<file path="src/rtl/seven_seg_scan_ctrl.sv">
// rtl/seven_seg_scan_ctrl.sv - 4-digit multiplexed seven-segment scan controller
// Double-buffered content applied at frame boundaries, dead-time and PWM digit strobing.
module seven_seg_scan_ctrl #(
    parameter int PRESCALE = 16384,
    parameter int DEAD     = 64
) (
    input  logic        clk,
    input  logic        rst,
    input  logic        load_valid,
    output logic        load_ready,
    input  logic [15:0] load_data,
    input  logic [3:0]  load_blank,
    input  logic [3:0]  brightness,
    output logic [3:0]  an,
    output logic [6:0]  seg,
    output logic        frame_start
);
    localparam int SCW = $clog2(PRESCALE);
    localparam logic [SCW-1:0] SC_LAST = SCW'(PRESCALE - 1);
    localparam logic [SCW-1:0] SC_DEAD = SCW'(DEAD);

    logic [SCW-1:0] sc;
    logic [1:0]     di;
    logic           first;
    logic [15:0]    act_data;
    logic [3:0]     act_blank;
    logic [3:0]     act_bright;
    logic [15:0]    pend_data;
    logic [3:0]     pend_blank;
    logic           pend_full;

    logic           boundary;
    logic           xfer;
    logic           lit;
    logic [3:0]     nib;

    function automatic logic [6:0] hex7(input logic [3:0] n);
        case (n)
            4'h0: hex7 = 7'h7E;
            4'h1: hex7 = 7'h30;
            4'h2: hex7 = 7'h6D;
            4'h3: hex7 = 7'h79;
            4'h4: hex7 = 7'h33;
            4'h5: hex7 = 7'h5B;
            4'h6: hex7 = 7'h5F;
            4'h7: hex7 = 7'h70;
            4'h8: hex7 = 7'h7F;
            4'h9: hex7 = 7'h7B;
            4'hA: hex7 = 7'h77;
            4'hB: hex7 = 7'h1F;
            4'hC: hex7 = 7'h4E;
            4'hD: hex7 = 7'h3D;
            4'hE: hex7 = 7'h4F;
            default: hex7 = 7'h47;
        endcase
    endfunction

    // The cycle right after reset release counts as a boundary so fresh content can land at once.
    assign boundary   = first || ((sc == SC_LAST) && (di == 2'd3));
    assign xfer       = load_valid && !pend_full;
    assign load_ready = !pend_full;

    always_comb begin
        nib = act_data[{di, 2'b00} +: 4];
        lit = !act_blank[di] && (sc >= SC_DEAD) &&
              ((act_bright == 4'hF) || (sc[3:0] < act_bright));
    end

    always_ff @(posedge clk or posedge rst) begin
        if (rst) begin
            sc          <= '0;
            di          <= 2'd0;
            first       <= 1'b1;
            act_data    <= 16'h0000;
            act_blank   <= 4'hF;
            act_bright  <= 4'h0;
            pend_data   <= 16'h0000;
            pend_blank  <= 4'h0;
            pend_full   <= 1'b0;
            an          <= 4'h0;
            seg         <= 7'h00;
            frame_start <= 1'b0;
        end else begin
            sc          <= sc + 1'b1;
            if (sc == SC_LAST) begin
                di <= di + 2'd1;
            end
            first       <= 1'b0;
            frame_start <= boundary;
            an          <= lit ? (4'd1 << di) : 4'h0;
            seg         <= lit ? hex7(nib) : 7'h00;
            if (boundary) begin
                act_bright <= brightness;
            end
            // Apply and accept are exclusive: accepting needs pending empty, applying needs it full.
            if (boundary && pend_full) begin
                act_data  <= pend_data;
                act_blank <= pend_blank;
                pend_full <= 1'b0;
            end else if (xfer) begin
                pend_data  <= load_data;
                pend_blank <= load_blank;
                pend_full  <= 1'b1;
            end
        end
    end
endmodule

</file>
<file path="config.mk">
export PLATFORM = ihp-sg13g2
export DESIGN_NAME = seven_seg_scan_ctrl
export DESIGN_NICKNAME = d
export VERILOG_FILES = /design/src/rtl/seven_seg_scan_ctrl.sv
export SDC_FILE = /design/constraint.sdc
export NUM_CORES = 1
export LEC_CHECK = 0
export BUFFER_PORTS_ARGS = -buffer_cell sg13g2_buf_2
export CAP_MARGIN = 20
export CORE_UTILIZATION = 30
export DETAILED_ROUTE_END_ITERATION = 6
export HOLD_SLACK_MARGIN = 0.15
export PLACE_DENSITY = 0.53
export RECOVER_POWER = 25
export SKIP_CTS_REPAIR_TIMING = 1
export SLEW_MARGIN = 10
export SYNTH_ARGS = -nofsm -noshare
export SYNTH_HDL_FRONTEND = slang
export SYNTH_SLANG_ARGS = --single-unit
export TNS_END_PERCENT = 10
</file>
<file path="constraint.sdc">
create_clock -name clk -period 5.14 [get_ports clk]
set_clock_uncertainty 0.2 [all_clocks]
set_input_delay 0.514 -clock clk [delete_from_list [all_inputs] [get_ports clk]]
set_output_delay 0.514 -clock clk [all_outputs]
set_load 0.01 [all_outputs]
</file>
==> results of run 1 <==
worst register-to-register path, stage delays in order (launching register included):
cell	delay (ps)
dfrbpq_1	230
and3_1	230
nand4_1	300
o21ai_1	300
nand2_2	190
buf_1	220
mux2_1	170
dlygate4sd3_1	390
cells by family (layout without fill, tap and decap cells):
group           after synthesis  after routing
other cells                   1              1
mux                          42             42
buf+inv                      28            163
compound gates               21             21
flops                        74             74
simple gates                 68             68
xor+xnor                     16             16
metal layers:
layer / part of all wire / global-route usage / vias up
Metal5: 0 / 0 / -
Metal4: 0.0024 / 0 / 0
Metal1: - / - / 1187
Metal3: 0.48 / 0.07068 / 9
Metal2: 0.52 / 0.09167 / 973
state kept, by name, summed over array words and instances, names as in the netlist:
register and count:
pend_data 16, pend_blank 4, act_blank 4, an 4
di 2, frame_start 1, first 1, pend_full 1
seg 7, sc 14, act_data 16, act_bright 4
final timing paths:
check                              start            end  slack (ps)  cells after the start
max                                sc[0]   act_data[14]        2800                      7
max in group asynchronous            rst  pend_data[13]        3480                      6
min in group asynchronous            rst          sc[6]         330                      2
max reg2reg                        sc[0]   act_data[14]        2800                      7
min                        pend_blank[1]  pend_blank[1]         100                      2
min reg2reg                pend_blank[1]  pend_blank[1]         100                      2
where the power goes:
group	total [µW]	switching [µW]	internal, µW
clock	390	152	238
sequential	934	28.3	906
combinational	300	95.5	205
total	1620	276	1350
cells in the final DEF, fill, tap and decap left out, types with 2 or more instances in the layout:
cell type / count
dfrbpq_1: 74
a21oi_1: 4
buf_8: 16
nor2_1: 8
mux2_1: 36
nor3_1: 8
buf_2: 38
or2_1: 3
and3_1: 3
mux4_1: 5
buf_1: 25
and2_1: 2
nand3_1: 5
nor4_1: 3
nand2_1: 19
nor2b_1: 5
or2_2: 2
xnor2_1: 11
nand2b_1: 4
dlygate4sd3_1: 63
a221oi_1: 5
xor2_1: 5
o21ai_1: 11
inv_1: 20
nand4_1: 3
final cells by class:
class,instances,area share
Sequential cell,74,0.4764
Multi-Input combinational cell,147,0.2525
Timing Repair Buffer,126,0.2043
Clock buffer,17,0.05150
Inverter,14,0.01001
Clock inverter,6,0.004292
Tie cell,1,0.0009537
metrics by stage:
| step | hold WS [ps] | total power (µW) | std cells | utilization | cell area (µm²) |
|---|---|---|---|---|---|
| finish | 102.4 | 1625 | 385 | 0.4045 | 7610 |
| global route | 148.7 | 1700 | 385 | 0.4045 | 7610 |
| CTS | 72.97 | 1518 | 322 | 0.3499 | 6583 |
| detailed placement | 62.99 | 1126 | 299 | 0.3274 | 6158 |
| global placement | 58.28 | 1124 | 299 | 0.3274 | 6158 |
| floorplan | 66.39 | 1086 | 250 | - | 5790 |
==> impl_metrics.yaml, run 1 <==
run_status:
  status: "finished with violations"
  failed_checks: "max-fanout violations"
critical_path:
  path_delay_family: "simple AND/OR/NAND/NOR gates"
  critPathBufInv: 2
  crit_required_ps: 5150
  crit_path_max_fanout: 8
  cpMaxStageDelayCell: "dlygate4sd3_1"
  crit_path_start_kind: "flip-flop"
  end_kind: "flip-flop"
  path_cells: "and3_1 -> nand4_1 -> o21ai_1 -> nand2_2 -> buf_1 -> mux2_1 -> dlygate4sd3_1"
  setup.worst_path.class: "flip-flop to flip-flop"
  worstPathArrival_ps: 2350
  slowest_delay_ps: 390
timing:
  slew_viol_final: 0
  fmax_mhz: 428.0
  timing.final.hold_violations: 0
  post-route-min-period_ps: 2337
  setup_viol: 0
  timing.final.crit_share: 0.4546
  setup_ws_ps: 2803
  rsz0062_at_grt: "false"
  slew-limit-headroom: 0.8468
  finalSetupTns_ps: 0
  tightest_slew_ps: 384.1
  drv_fanout: 1
power:
  peakVddDrop_v: 0.002981
  power_density_mw_per_mm2: 213.5
  leakagePower_uw: 0.7582
global_routing:
  grt_pass1_vias: 2165
  gr-usage-all-layers: 0.04010
  grt_antenna_before_repair: 0
  grt_overflow: 0
  grt_max_degree: 17
  grt_pass1_wl_mm: 13.40
final_layout:
  n_fill_cell: 1125
  seqCellArea_mm2: 0.003625
  multi_input_area_mm2: 0.001921
  nNetsFinal: 408
  area_growth_pct: 31.43
  drive_above_1_share: 0.1532
  antennaDiodeCount: 0
cts:
  cts-root-buf: "buf_4"
  clkTransAtPathRegs_ps: 30
  clkLatencyLatePin_ps: 330
  cts_tree: "built"
  htreeDepth: 4
  cts.sinks: 74
  cts-buffers-inserted: 17
  cts_max_path_buffers: 2
placement:
  place_hpwl_mm: 6.140
  gp_congestion: 0.4785
  io_buffers: 39
  place_ws_ps: 3127
yosys:
  synth_compound_area_frac: 0.03823
  synth_cells: 250
  netlist-cell-type-count: 31
  synth_sequential_area_ratio: 0.6261
  syn_area_per_cell_um2: 23.16
  synth.area.top_cells: "dfrbpq_1 63%, mux2_1 11%, mux4_1 3.3%, xnor2_1 2.8%, nand2_1 2.4%"
  synth_top_flop_cell: "dfrbpq_1"
  synth.most_common_cell: "dfrbpq_1"
  synth_xor_area_frac: 0.04011
  synth-seq-cells: 74
  synthTopCellsByCount: "74 x dfrbpq_1, 36 x mux2_1, 19 x nand2_1"
  synthMuxAreaShare: 0.1492
  synth_comb_area_leader: "multiplexers"
  yosysTopAreaCellShare: 0.6261
  synth_area_mm2: 0.005790
  yosys.area.top_type: "dfrbpq_1"
  synth_fp_nets: 277
  yosys_warnings: 1
  synthSimpleGateAreaFrac: 0.1044
routing:
  wl_per_cell_um: 23.85
  avgViaCountPerCell: 5.634
  metal4_wirelength_um: 22
  routed_wl_mm: 9.183
  metal3_length_mm: 4.407
  vias: 2169
  drtPass1Iterations: 4
  drt-initial-drc-count: 71
  drtAntennaViolNets: 0
  route.detailed.drc: 0
  wl_metal2_mm: 4.754
run:
  maxCapViolations: 0
floorplanning:
  die_area_mm2: 0.03025
  rows: 36
  initial_utilization: 0.3078
  die_y_um: 173.9
  coreArea_mm2: 0.01881
  die_w_um: 173.9
  taps: 0
  boundaryPins: 40
min_path:
  hold_path_class: "flip-flop to flip-flop"
Note: power is estimated with default switching activity, not from simulation.
==> inputs of run 2 (changes only) <==
Settings changed: PLACE_DENSITY 0.53 to 0.54.
Clock period 5.14 ns to 1.9 ns, I/O delays scaled along.
==> impl_metrics.yaml, run 2 (synthesis gave the netlist of run 1 again) <==
power:
  p_switching_uw: 749.6
  p_comb_frac: 0.188
  seqPwrFrac: 0.573
  leakagePower_uw: 0.7395
  p_int_uw: 3670
  clock_power_share: 0.239
  peakVddDrop_v: 0.004310
  power_density_mw_per_mm2: 556.9
  p_sw_frac: 0.1696
timing:
  timing.final.hold_violations: 0
  setup_viol: 0
  slew-limit-headroom: 0.8514
  rsz0062_at_grt: "false"
  fmax_mhz: 593.2
  tightest_slew_ps: 372.5
  post-route-min-period_ps: 1686
  drv_fanout: 1
  slew_viol_final: 0
  timing.final.crit_share: 0.8873
  finalSetupTns_ps: 0
  hold_ws_ps: 116.6
routing:
  metal3_length_mm: 4.293
  wl_metal2_mm: 5.063
  drt-initial-drc-count: 120
  route.detailed.drc: 0
  metal4_wirelength_um: 37
  vias: 2203
  avgViaCountPerCell: 5.373
  routed_wl_mm: 9.410
  drtAntennaViolNets: 0
  drtPass1Iterations: 4
  wl_per_cell_um: 22.95
cts:
  cts-root-buf: "buf_4"
  cts-buffers-inserted: 17
  cts_tree: "built"
  clkLatencyLatePin_ps: 330
  cts.sinks: 74
  cts_max_path_buffers: 2
  htreeDepth: 4
  clkTransAtPathRegs_ps: 30
floorplanning:
  boundaryPins: 40
  die_area_mm2: 0.03025
  die_w_um: 173.9
  initial_utilization: 0.3078
  taps: 0
  rows: 36
  coreArea_mm2: 0.01881
  die_y_um: 173.9
run:
  maxCapViolations: 0
final_layout:
  final_common_cell: "dlygate4sd3_1"
  drive_above_1_share: 0.1244
  nNetsFinal: 433
  antennaDiodeCount: 0
  final_cell_mix: "80 x dlygate4sd3_1, 74 x dfrbpq_1, 41 x buf_1, 36 x mux2_1, 29 x buf_2"
  reg.largest.list: "act_data x16, pend_data x16, sc x14"
  area_growth_pct: 37.07
placement:
  gp_congestion: 0.4770
  place_hpwl_mm: 6.302
  io_buffers: 39
min_path:
  hp-start: "sc[8]"
  whs_path_depth: 1
  hold-path-endpoint: "sc[8]"
  hold_path_class: "flip-flop to flip-flop"
critical_path:
  crit_path_start_kind: "flip-flop"
  setup.worst_path.class: "flip-flop to flip-flop"
  r2r_end: "seg[6]"
  path_cells: "buf_1 -> mux4_1 -> buf_1 -> nor2b_1 -> nor2b_1 -> nor4_1"
  cp.depth: 6
  slowest_delay_ps: 350
  critPathBufInv: 2
  path_delay_family: "buffers and inverters"
  crit_path_max_fanout: 8
  r2r_start: "di[0]"
  end_kind: "flip-flop"
  worstPathArrival_ps: 1670
  reg2regPathDepth: 6
  r2r_slack_ps: 210
  cpMaxStageDelayCell: "mux4_1"
  crit_required_ps: 1880
global_routing:
  grt_pass1_wl_mm: 13.95
  grt_overflow: 0
  grt_max_degree: 17
  gr-usage-all-layers: 0.04155
  grt_pass1_vias: 2184
  grt_antenna_before_repair: 0
run_status:
  status: "finished with violations"
  failed_checks: "max-fanout violations"
## run 2: worst max-delay path by stage
stage / start / end / slack, ps
floorplan: rst / act_blank[0] / 10
CTS: sc[0] / act_data[3] / 130
finish: di[0] / seg[6] / 210
detailed placement: sc[0] / act_data[12] / 150
global placement: di[0] / seg[6] / 220
global route: di[0] / seg[6] / 30
## run 2: final cells by class
| type | count | area (µm²) |
|---|---|---|
| fillers | 1137 | 10880 |
| clock buffers | 17 | 391.9 |
| tie cells | 1 | 7.258 |
| flip-flops and latches | 74 | 3625 |
| inverters | 14 | 76.20 |
| clock inverters | 6 | 32.66 |
| repair buffers | 151 | 1882 |
| multi-input cells | 147 | 1921 |
## run 2: per-layer routing
layer | share of wire | vias up | track usage
Metal2 | 0.54 | 951 | 0.09539
Metal1 | - | 1241 | -
Metal5 | 0.0015 | - | 0
Metal4 | 0.0039 | 2 | 0
Metal3 | 0.46 | 9 | 0.07295
## run 2: power groups by stage
| stage | logic [µW] | clock network (µW) | registers, µW |
|---|---|---|---|
| finish | 833 | 1060 | 2530 |
| CTS | 487 | 1080 | 2550 |
| global placement | 477 | 0 | 2570 |
| global route | 916 | 1160 | 2560 |
| detailed placement | 485 | 0 | 2570 |
| floorplan | 405 | 0 | 2530 |
## run 2: through the flow
step	setup slack (ps)	instances	area [µm²]	util	power (µW)
finish	214.2	410	7936	0.4219	4420
detailed placement	150.2	303	6202	0.3297	3054
floorplan	14.34	250	5790	-	2937
CTS	133.9	326	6626	0.3522	4116
global route	30.69	410	7936	0.4219	4632
global placement	220.0	303	6202	0.3297	3047
